<file path="src/rtl/wave_bank_scheduler.sv">
// Double-buffered waveform capture scheduler: one bank fills while the display
// reads the other, sharing a single-port RAM; banks swap at vertical blank.
module wave_bank_scheduler #(
    parameter int STARVE_LIMIT = 4
) (
    input  logic       clk,
    input  logic       reset,
    input  logic       wr_req,
    input  logic [7:0] wr_addr,
    input  logic [7:0] wr_data,
    input  logic       rd_req,
    input  logic [7:0] rd_addr,
    input  logic       frame_start,
    input  logic [7:0] ram_rdata,
    output logic [8:0] ram_addr,
    output logic       ram_we,
    output logic [7:0] ram_wdata,
    output logic [7:0] rd_data,
    output logic       rd_valid,
    output logic       rd_stall,
    output logic       cap_arm,
    output logic       read_bank,
    output logic       swap_pulse,
    output logic       wr_drop
);

    localparam int SW = $clog2(STARVE_LIMIT + 1);
    localparam logic [SW-1:0] LIMIT = SW'(STARVE_LIMIT);

    typedef enum logic [1:0] {FILL, FULL, SWAP} state_t;

    state_t        state_q, state_d;
    logic          hold_valid_q, hold_valid_d;
    logic [7:0]    hold_addr_q, hold_addr_d;
    logic [7:0]    hold_data_q, hold_data_d;
    logic [7:0]    wr_cnt_q, wr_cnt_d;
    logic [SW-1:0] starve_q, starve_d;
    logic          read_bank_q, read_bank_d;
    logic          wr_drop_q, wr_drop_d;
    logic          rd_valid_q, rd_valid_d;
    logic          wr_grant, rd_grant;

    // NOTE: every signal assigned in always_comb gets a default first, so no
    // path leaves it unassigned and no latch is inferred.
    always_comb begin
        state_d      = state_q;
        hold_valid_d = hold_valid_q;
        hold_addr_d  = hold_addr_q;
        hold_data_d  = hold_data_q;
        wr_cnt_d     = wr_cnt_q;
        starve_d     = starve_q;
        read_bank_d  = read_bank_q;
        wr_drop_d    = wr_drop_q;
        ram_we       = 1'b0;
        ram_addr     = {read_bank_q, 8'h00};
        ram_wdata    = 8'h00;

        // A held write wins unless it has already starved a pending read.
        wr_grant   = hold_valid_q && ((starve_q < LIMIT) || !rd_req);
        rd_grant   = rd_req && !wr_grant;
        rd_valid_d = rd_grant;

        if (wr_grant) begin
            ram_we       = 1'b1;
            ram_addr     = {~read_bank_q, hold_addr_q};
            ram_wdata    = hold_data_q;
            hold_valid_d = 1'b0;
            wr_cnt_d     = wr_cnt_q + 8'd1;
        end else if (rd_grant) begin
            ram_addr = {read_bank_q, rd_addr};
        end

        if (!rd_req || rd_grant) begin
            starve_d = '0;
        end else if (wr_grant && (starve_q != LIMIT)) begin
            starve_d = starve_q + 1'b1;
        end

        if (wr_req) begin
            if ((state_q == FILL) && (!hold_valid_q || wr_grant)) begin
                hold_valid_d = 1'b1;
                hold_addr_d  = wr_addr;
                hold_data_d  = wr_data;
            end else begin
                wr_drop_d = 1'b1;
            end
        end

        case (state_q)
            FILL: if (wr_grant && (wr_cnt_q == 8'hFF)) state_d = FULL;
            FULL: if (frame_start) state_d = SWAP;
            SWAP: begin
                state_d     = FILL;
                read_bank_d = ~read_bank_q;
                wr_cnt_d    = 8'h00;
            end
            default: state_d = FILL;
        endcase
    end

    // NOTE: state registers use non-blocking assignments so every flop samples
    // the pre-edge values regardless of statement order.
    always_ff @(posedge clk or posedge reset) begin
        if (reset) begin
            state_q      <= FILL;
            hold_valid_q <= 1'b0;
            hold_addr_q  <= 8'h00;
            hold_data_q  <= 8'h00;
            wr_cnt_q     <= 8'h00;
            starve_q     <= '0;
            read_bank_q  <= 1'b0;
            wr_drop_q    <= 1'b0;
            rd_valid_q   <= 1'b0;
        end else begin
            state_q      <= state_d;
            hold_valid_q <= hold_valid_d;
            hold_addr_q  <= hold_addr_d;
            hold_data_q  <= hold_data_d;
            wr_cnt_q     <= wr_cnt_d;
            starve_q     <= starve_d;
            read_bank_q  <= read_bank_d;
            wr_drop_q    <= wr_drop_d;
            rd_valid_q   <= rd_valid_d;
        end
    end

    assign rd_data    = ram_rdata;
    assign rd_valid   = rd_valid_q;
    assign rd_stall   = rd_req & ~rd_grant;
    assign cap_arm    = (state_q == FILL);
    assign swap_pulse = (state_q == SWAP);
    assign read_bank  = read_bank_q;
    assign wr_drop    = wr_drop_q;

endmodule

</file>
<file path="config.mk">
export PLATFORM = asap7
export DESIGN_NAME = wave_bank_scheduler
export DESIGN_NICKNAME = d
export VERILOG_FILES = /design/src/rtl/wave_bank_scheduler.sv
export SDC_FILE = /design/constraint.sdc
export NUM_CORES = 1
export LEC_CHECK = 0
export BUFFER_PORTS_ARGS = -buffer_cell BUFx2_ASAP7_75t_R
export CAP_MARGIN = 10
export CORE_ASPECT_RATIO = 0.7
export CORE_UTILIZATION = 29
export CORNER = TC
export DETAILED_ROUTE_END_ITERATION = 7
export PLACE_DENSITY = 0.52
export RECOVER_POWER = 100
export SLEW_MARGIN = 20
export SYNTH_ARGS = -nofsm -noshare
export SYNTH_HDL_FRONTEND = slang
export SYNTH_SLANG_ARGS = --single-unit
export TNS_END_PERCENT = 1
</file>
<file path="constraint.sdc">
# times in ps, capacitances in fF
create_clock -name clk -period 365 [get_ports clk]
set_input_delay 0 -clock clk [delete_from_list [all_inputs] [get_ports clk]]
set_output_delay 0 -clock clk [all_outputs]
set_load 10 [all_outputs]
</file>
==> results of run 1 <==
[cell type report]
| class | instances | area share (%) |
|---|---|---|
| multi-input cells | 99 | 29.4 |
| flip-flops and latches | 33 | 36.7 |
| repair buffers | 92 | 19.7 |
| clock buffers | 7 | 2.23 |
| tie cells | 33 | 4.24 |
| well taps | 56 | 4.79 |
| inverters | 23 | 2.95 |
[sequential cells by signal, indices dropped and copies added (netlist names), 2 cells and up]
signal       flops
hold_addr_q      8
hold_data_q      8
wr_cnt_q         8
starve_q         3
state_q          2
[per-layer routing]
layer / up-vias / wire length [um]
M7: - / 0
M6: 0 / 0
M5: 4 / 26
M4: 41 / 45
M3: 83 / 215
M2: 990 / 210
M1: 738 / -
[worst register-to-register path, stage by stage, from the launching register on]
cell,delay (ps)
DFFASRHQNx1,80
NAND3x1,29
AO31x2,86
OA21x2,52
[logic make-up (layout without fill, tap and decap cells)]
kind of cell | after synthesis | after routing | share of synthesized area, %
and+or+nand+nor | 55 | 55 | 20.0
AOI/OAI and AO/OA | 40 | 40 | 17.5
buffers and inverters | 40 | 122 | 9.59
DFF | 33 | 33 | 50.1
xor gates and xnor gates | 4 | 4 | 2.57
other | 1 | 33 | 0.175
[worst paths after layout]
kind                         startpoint              to  slack [ps]  depth (start not counted)
max                         starve_q[2]     ram_addr[4]          42                          6
min                               reset      state_q[0]        -0.4                          2
max reg2reg                  state_q[0]  hold_addr_q[5]         101                          3
min reg2reg                     wr_drop         wr_drop          55                          1
max in group asynchronous         reset  hold_addr_q[0]         263                          3
min in group clk           ram_rdata[6]      rd_data[6]         0.2                          0
[power groups by stage]
stage | clock, mW | sequential, mW | combinational (mW)
2_1_floorplan | 0 | 0.128 | 0.0973
3_3_place_gp | 0 | 0.133 | 0.0994
3_5_place_dp | 0 | 0.133 | 0.100
4_1_cts | 0.0712 | 0.131 | 0.107
5_1_grt | 0.0739 | 0.132 | 0.111
6_report | 0.0698 | 0.131 | 0.106
[synthesized netlist by cell type, types with 2 or more instances]
cell type / instances
AOI21x1: 2
AO21x1: 10
BUFx3: 4
OAI21x1: 8
NOR2x1: 9
AND2x2: 4
OA211x2: 2
AND3x2: 2
XNOR2x2: 3
DFFASRHQNx1: 33
INVx1: 22
OR3x1: 5
AND3x1: 11
OA21x2: 16
NAND2x1: 20
BUFx2: 12
==> impl_metrics.env, run 1 <==
export IMPL_grt_setup_unrepaired="no"
export IMPL_final_common_cell="BUFx2"
export IMPL_grt_start_max_net_pins=34
export IMPL_critical_path_slowest_cell="DFFASRHQNx1"
export IMPL_setup_slack_ps=42.1
export IMPL_multiInputGateArea_sq_um=10.0
export IMPL_firstDrtPassIters=3
export IMPL_finalCriticalPeriod_ps=323
export IMPL_cp_max_fo=21
export IMPL_p_total_uw=307
export IMPL_via_per_inst=5.41
export IMPL_p_leak_nw=22.6
export IMPL_yosysSeqAreaShare_pct=50.1
export IMPL_top_level_ports=69
export IMPL_wirelength_um=498
export IMPL_crit_arrival_ps=323
export IMPL_synth_top_cell_by_area="DFFASRHQNx1"
export IMPL_cts_resized=0
export IMPL_insertion_delay_ps=54
export IMPL_cp_required_ps=365
export IMPL_comb_power_share_pct=34.6
export IMPL_syn_avg_cell_area_sq_um=0.144
export IMPL_cts_tree="built"
export IMPL_fin_tns_setup_ps=0
export IMPL_setup_viol=0
export IMPL_numCtsBuffers=5
export IMPL_post_dp_hpwl_um=363
export IMPL_top_usage_layer="M2"
export IMPL_post_cts_setup_buffers=0
export IMPL_endpoint_kind="output port"
export IMPL_synthArstFlopShare_pct=100
export IMPL_synth_cells=173
export IMPL_finalInstanceArea_sq_um=34.1
export IMPL_power_per_cell_area_nw_per_um2=9000
export IMPL_clock_sinks=33
export IMPL_switching_power_uw=110
export IMPL_crit_chain="INVx1 > AO21x1 > BUFx2 > AND3x1 > AO21x1 > BUFx2"
export IMPL_cts_hold_buf=38
export IMPL_m4_usage_pct=2.37
export IMPL_run_status="complete, but fails checks"
export IMPL_startpoint_type="register"
export IMPL_max_stage_delay_ps=66
export IMPL_slew_violations=0
export IMPL_fillers=464
export IMPL_critPathTopFamily="buffers and inverters"
export IMPL_holdWs_ps=-0.426
export IMPL_place_ws_ps=103
export IMPL_min_path_type="in -> async"
export IMPL_track_usage_pct=5.00
export IMPL_rows=28
export IMPL_grt_pass1_vias=1793
export IMPL_yosysTopAreaCellShare_pct=50.1
export IMPL_port_buffers=52
export IMPL_dp_cells=298
export IMPL_ant_nets=0
export IMPL_drt_initial_drc_count=10
export IMPL_yosys_warnings=1
export IMPL_fin_cells=343
export IMPL_nNetsFinal=324
export IMPL_worst_path_buf_inv=3
export IMPL_cap_violations=0
export IMPL_ctsLongestPathBuffers=2
export IMPL_h_tree_depth=2
export IMPL_finalClockSkew_ps=2.66
export IMPL_grt_util_m3_pct=8.87
export IMPL_grt_m2_usage_pct=11.2
export IMPL_ys_flop_type="DFFASRHQNx1"
export IMPL_gp_congestion=0.496
export IMPL_power_share_clock_pct=22.8
export IMPL_final_hold_viol_count=1
export IMPL_netlist_area_sq_um=24.9
export IMPL_ff_latch_area_sq_um=12.5
export IMPL_clk_pin_slew_ps=19
export IMPL_drc=0
export IMPL_cts_root_buffer="BUFx4"
export IMPL_ys_types=26
export IMPL_fp_dieW_um=13.1
export IMPL_violations="negative hold slack"
export IMPL_die_h_um=9.76
export IMPL_die_area_sq_um=128
export IMPL_n_antenna_cell=0
export IMPL_period_share_pct=88.5
export IMPL_p_sw_share_pct=35.8
export IMPL_placed_area_sq_um=30.6
export IMPL_grt_ovfl_total=0
export IMPL_via_count=1856
export IMPL_most_common_layout_cells="BUFx2, DFFASRHQNx1, TIEHIx1"
export IMPL_synth_area_leaders="DFFASRHQNx1, NAND2x1, OA21x2, AND3x1, INVx1"
export IMPL_grt_pass1_wl_um=808
export IMPL_postLayoutCoreUtil_pct=40.9
export IMPL_p_int_uw=197
export IMPL_avgRoutedWirePerCell_um=1.45
export IMPL_syn2layout_area_growth_pct=36.5
export IMPL_start_util_pct=30.0
export IMPL_seqPwrFrac_pct=42.6
export IMPL_vdd_ir_drop_worst_uv=2850
export IMPL_core_sq_um=83.3
export IMPL_worstMarginPinSlew_ps=222
export IMPL_crit_type="reg -> out"
export IMPL_drive_above_1_share_pct=45.6
export IMPL_slew_headroom_pct=30.5
export IMPL_fmax_mhz=3100
export IMPL_synth_seq_cells=33
No activity file was read; power rests on OpenSTA's default activity.
==> inputs of run 2 (changes only) <==
--- a/config.mk
+++ b/config.mk
@@ -7,13 +7,14 @@
 export LEC_CHECK = 0
 export BUFFER_PORTS_ARGS = -buffer_cell BUFx2_ASAP7_75t_R
 export CAP_MARGIN = 10
+export CELL_PAD_IN_SITES_DETAIL_PLACEMENT = 1
+export CELL_PAD_IN_SITES_GLOBAL_PLACEMENT = 1
 export CORE_ASPECT_RATIO = 0.7
 export CORE_UTILIZATION = 29
 export CORNER = TC
 export DETAILED_ROUTE_END_ITERATION = 7
-export PLACE_DENSITY = 0.52
+export PLACE_DENSITY = 0.63
 export RECOVER_POWER = 100
-export SLEW_MARGIN = 20
 export SYNTH_ARGS = -nofsm -noshare
 export SYNTH_HDL_FRONTEND = slang
 export SYNTH_SLANG_ARGS = --single-unit
==> run 2 against run 1 <==
Net effect:
- the run now ends clean
- die area is the same
- first-iteration DRC count grew to 3.0 times the previous value
- critical path depth is the same
- maximum frequency is essentially flat
- clock power shrank 6.0%
- sequential cell count is the same
- cell count grew 2.3%
- sequential share of layout area shrank 0.51 points
- power shrank 0.96%
- register-to-register slack lost 2 ps
==> impl_metrics.env, run 2 (same netlist as run 1, synthesis figures left out) <==
export IMPL_run_status="complete, no violations"
export IMPL_top_level_ports=69
export IMPL_h_tree_depth=2
export IMPL_die_area_sq_um=128
export IMPL_period_share_pct=88.6
export IMPL_min_path_type="in -> out"
export IMPL_startpoint_type="register"
export IMPL_drive_above_1_share_pct=47.1
export IMPL_die_h_um=9.76
export IMPL_fillers=576
export IMPL_grt_pass1_wl_um=849
export IMPL_multiInputGateArea_sq_um=10.0
export IMPL_ff_latch_area_sq_um=12.5
export IMPL_gp_congestion=0.512
export IMPL_slew_violations=0
export IMPL_post_cts_setup_buffers=0
export IMPL_core_sq_um=83.3
export IMPL_cts_root_buffer="BUFx4"
export IMPL_reg2regPathDepth=3
export IMPL_avgRoutedWirePerCell_um=1.47
export IMPL_most_common_layout_cells="BUFx2, DFFASRHQNx1, TIEHIx1"
export IMPL_p_leak_nw=22.9
export IMPL_endpoint_kind="output port"
export IMPL_ant_nets=0
export IMPL_fin_tns_setup_ps=0
export IMPL_port_buffers=52
export IMPL_cts_resized=0
export IMPL_setup_viol=0
export IMPL_r2r_slack_ps=99
export IMPL_placed_area_sq_um=30.6
export IMPL_post_dp_hpwl_um=369
export IMPL_min_path_cells=0
export IMPL_via_per_inst=5.44
export IMPL_cap_violations=0
export IMPL_nNetsFinal=331
export IMPL_grt_pass1_vias=1822
export IMPL_n_antenna_cell=0
export IMPL_cts_hold_buf=40
export IMPL_wirelength_um=516
export IMPL_firstDrtPassIters=3
export IMPL_vdd_ir_drop_worst_uv=2950
export IMPL_fmax_mhz=3090
export IMPL_reg_top3="hold_addr_q (8), hold_data_q (8), wr_cnt_q (8)"
export IMPL_power_per_cell_area_nw_per_um2=8790
export IMPL_clk_pin_slew_ps=19
export IMPL_grt_start_max_net_pins=34
export IMPL_finalClockSkew_ps=2.60
export IMPL_clock_sinks=33
export IMPL_worstReg2RegEnd="hold_addr_q[5]"
export IMPL_insertion_delay_ps=53
export IMPL_via_count=1908
export IMPL_slew_headroom_pct=52.9
export IMPL_track_usage_pct=5.20
export IMPL_drt_initial_drc_count=30
export IMPL_fp_dieW_um=13.1
export IMPL_crit_arrival_ps=323
export IMPL_final_common_cell="BUFx2"
export IMPL_ctsLongestPathBuffers=2
export IMPL_numCtsBuffers=5
export IMPL_syn2layout_area_growth_pct=38.5
export IMPL_hp_start="ram_rdata[1]"
export IMPL_crit_type="reg -> out"
export IMPL_cts_tree="built"
export IMPL_finalInstanceArea_sq_um=34.5
export IMPL_finalCriticalPeriod_ps=323
export IMPL_r2r_start="state_q[0]"
export IMPL_drc=0
export IMPL_whs_endpoint="rd_data[1]"
export IMPL_cp_required_ps=365
export IMPL_rows=28
export IMPL_start_util_pct=30.0
export IMPL_grt_ovfl_total=0
export IMPL_grt_setup_unrepaired="no"
export IMPL_final_hold_viol_count=0
export IMPL_worstMarginPinSlew_ps=151
export IMPL_cp_max_fo=21
-- run 2: through the flow --
step	std cells	power [mW]	hold WS, ps	setup slack [ps]	util [%]
6_report	351	0.304	0.203	41.8	41.5
5_1_grt	351	0.316	0.221	29.9	41.5
4_1_cts	346	0.306	0.205	61.9	41.1
3_5_place_dp	298	0.233	0.205	103	36.7
3_3_place_gp	298	0.232	0.205	108	36.7
2_1_floorplan	205	0.225	3.03	142	-
-- run 2: where the power goes --
| group | internal (mW) | switching, mW |
|---|---|---|
| registers | 0.112 | 0.0191 |
| clock network | 0.0327 | 0.0329 |
| logic | 0.0497 | 0.0577 |
| total | 0.194 | 0.110 |
-- run 2: worst max path at each step --
stage           startpoint             end  slack (ps)  depth (start not counted)
2_1_floorplan  starve_q[2]     ram_addr[0]         142                          5
3_3_place_gp    state_q[0]  hold_data_q[1]         108                          3
3_5_place_dp    state_q[0]  hold_data_q[0]         103                          3
4_1_cts        starve_q[2]     ram_addr[3]          62                          6
5_1_grt        starve_q[2]     ram_addr[3]          30                          6
6_report       starve_q[2]     ram_addr[3]          42                          6
-- run 2: final cells by class --
class,count,share of cell area (%)
multi-input combinational,99,29.0
timing repair buffer,99,20.9
sequential,33,36.2
clock buffer,8,2.11
inverter,23,2.91
tie,33,4.18
tap,56,4.73
-- run 2: critical path, cell delays in order (launching register included) --
cell and delay, ps:
DFFASRHQNx1 67, INVx1 26, AO21x1 26, BUFx2 58
AND3x1 35, AO21x1 17, BUFx2 37
-- run 2: layer usage --
| layer | part of all wire [%] | wire, um | global-route usage (%) | up-vias |
|---|---|---|---|---|
| M6 | 0 | 0 | 0 | 0 |
| M2 | 42 | 218 | 12.1 | 1036 |
| M3 | 44 | 226 | 8.99 | 76 |
| M1 | - | - | - | 753 |
| M4 | 8.3 | 43 | 2.27 | 43 |
| M5 | 5.2 | 27 | 2.37 | 0 |
| M7 | 0 | 0 | 0 | - |
==> inputs of run 3 (changes only) <==
--- a/config.mk
+++ b/config.mk
@@ -5,7 +5,6 @@
 export SDC_FILE = /design/constraint.sdc
 export NUM_CORES = 1
 export LEC_CHECK = 0
-export BUFFER_PORTS_ARGS = -buffer_cell BUFx2_ASAP7_75t_R
 export CAP_MARGIN = 10
 export CELL_PAD_IN_SITES_DETAIL_PLACEMENT = 1
 export CELL_PAD_IN_SITES_GLOBAL_PLACEMENT = 1
@@ -13,7 +12,8 @@
 export CORE_UTILIZATION = 29
 export CORNER = TC
 export DETAILED_ROUTE_END_ITERATION = 7
-export PLACE_DENSITY = 0.63
+export DONT_BUFFER_PORTS = 1
+export PLACE_DENSITY = 0.54
 export RECOVER_POWER = 100
 export SYNTH_ARGS = -nofsm -noshare
 export SYNTH_HDL_FRONTEND = slang
==> run 3 against run 2 <==
Net effect:
- die area unchanged
- wire length is 6.0% higher
- global-route usage up 0.37 points
- critical path depth decreased by 1
- largest cell class unchanged
==> impl_metrics.env, run 3 (same netlist as run 1, synthesis figures left out) <==
export IMPL_run_status="complete, no violations"
export IMPL_firstDrtPassIters=3
export IMPL_die_h_um=9.76
export IMPL_max_stage_delay_ps=65
export IMPL_cp_max_fo=10
export IMPL_via_count=1818
export IMPL_track_usage_pct=5.57
export IMPL_comb_power_share_pct=34.7
export IMPL_reg_top3="hold_addr_q (8), hold_data_q (8), wr_cnt_q (8)"
export IMPL_top_level_ports=69
export IMPL_wl_m3_um=269
export IMPL_n_antenna_cell=0
export IMPL_switching_power_uw=110
export IMPL_wl_m4_um=47
export IMPL_slew_headroom_pct=52.4
export IMPL_syn2layout_area_growth_pct=32.8
export IMPL_p_sw_share_pct=35.9
export IMPL_start_util_pct=30.0
export IMPL_grt_ovfl_total=0
export IMPL_slew_violations=0
export IMPL_crit_arrival_ps=323
export IMPL_startpoint_type="register"
export IMPL_endpoint_kind="output port"
export IMPL_clock_sinks=33
export IMPL_grt_pass1_wl_um=900
export IMPL_fillers=552
export IMPL_startpoint="starve_q[2]"
export IMPL_numCtsBuffers=5
export IMPL_die_area_sq_um=128
export IMPL_most_common_layout_cells="BUFx2, DFFASRHQNx1, TIEHIx1"
export IMPL_post_cts_setup_buffers=0
export IMPL_p_leak_nw=21.6
export IMPL_ant_nets=0
export IMPL_crit_chain="INVx1 > AO21x1 > INVx1 > BUFx2 > XNOR2x2"
export IMPL_power_share_clock_pct=22.5
export IMPL_gp_congestion=0.507
export IMPL_cts_hold_buf=61
export IMPL_fin_tns_setup_ps=0
export IMPL_fmax_mhz=3100
export IMPL_seqPwrFrac_pct=42.8
export IMPL_power_per_cell_area_nw_per_um2=9240
export IMPL_insertion_delay_ps=54
export IMPL_finalCriticalPeriod_ps=323
export IMPL_period_share_pct=88.5
export IMPL_setup_slack_ps=41.9
export IMPL_avgRoutedWirePerCell_um=1.66
export IMPL_crit_type="reg -> out"
export IMPL_rows=28
export IMPL_cap_violations=0
export IMPL_vdd_ir_drop_worst_uv=2900
export IMPL_place_ws_ps=103
export IMPL_post_dp_hpwl_um=375
export IMPL_wl_m2_um=205
export IMPL_drt_initial_drc_count=16
export IMPL_grt_setup_unrepaired="no"
export IMPL_wirelength_um=547
export IMPL_setup_viol=0
export IMPL_drc=0
export IMPL_cp_common_cell="INVx1"
export IMPL_final_hold_viol_count=0
export IMPL_ctsLongestPathBuffers=2
export IMPL_critical_path_slowest_cell="DFFASRHQNx1"
export IMPL_grt_pass1_vias=1974
export IMPL_drive_above_1_share_pct=43.1
export IMPL_via_per_inst=5.51
export IMPL_cp_required_ps=365
export IMPL_h_tree_depth=2
export IMPL_nNetsFinal=312
export IMPL_grt_start_max_net_pins=34
export IMPL_worstMarginPinSlew_ps=152
export IMPL_port_buffers=0
export IMPL_finalClockSkew_ps=3.11
export IMPL_fp_dieW_um=13.1
export IMPL_cts_resized=0
export IMPL_hp_start="ram_rdata[4]"
export IMPL_cts_root_buffer="BUFx4"
export IMPL_core_sq_um=83.3
export IMPL_cts_tree="built"
export IMPL_min_path_type="in -> out"
export IMPL_p_int_uw=196
export IMPL_final_common_cell="BUFx2"
export IMPL_r2r_start="state_q[0]"
export IMPL_clk_pin_slew_ps=20
[run 3: final timing paths]
| kind | end | slack (ps) | cells after the start |
|---|---|---|---|
| worst max register to register | hold_addr_q[4] | 79 | 4 |
| worst max-delay path | ram_addr[8] | 42 | 5 |
| worst min register to register | wr_drop | 55 | 1 |
| min in group asynchronous | starve_q[0] | 22 | 5 |
| worst min-delay path | rd_data[4] | 0.2 | 0 |
| max in group asynchronous | hold_data_q[0] | 308 | 5 |
[run 3: area by class of cell]
type	instances	area (sq um)	share of cell area, %
Clock buffer	6	0.714	2.16
Tap cell	56	1.63	4.93
Sequential cell	33	12.5	37.7
Inverter	23	1.01	3.04
Tie cell	33	1.44	4.36
Timing Repair Buffer	80	5.83	17.6
Multi-Input combinational cell	99	10.0	30.2
[run 3: power groups by stage]
stage | sequential [mW] | combinational (mW) | clock, mW
floorplan | 0.128 | 0.0973 | 0
global placement | 0.132 | 0.0968 | 0
detailed placement | 0.133 | 0.0985 | 0
CTS | 0.131 | 0.112 | 0.0700
global route | 0.133 | 0.111 | 0.0734
finish | 0.131 | 0.106 | 0.0690
[run 3: worst max-delay path: cells and delay by family, from the launching register on]
kind	cells	cell delay (ps)
buffers and inverters	3	113
DFF	1	65
xor gates and xnor gates	1	61
AOI/OAI and AO/OA	1	27
[run 3: stage by stage]
| step | hold slack (ps) | util, % | std cells | instance area (sq um) | power, mW |
|---|---|---|---|---|---|
| after floorplan | 3.03 | - | 205 | 26.3 | 0.225 |
| after detailed placement | 0.205 | 34.5 | 263 | 28.7 | 0.232 |
| final | 0.203 | 39.8 | 330 | 33.1 | 0.306 |
| after CTS | 0.177 | 40.7 | 330 | 33.9 | 0.313 |
| after global placement | 0.205 | 34.5 | 263 | 28.7 | 0.229 |
| after global routing | 0.164 | 39.8 | 330 | 33.1 | 0.317 |
[run 3: per-layer routing]
metal  up-vias  global-route usage (%)
M3          87                    11.4
M7           -                       0
M5           8                    1.63
M4          39                    2.56
M1         713                       -
M2         971                    11.3
M6           0                   0.210
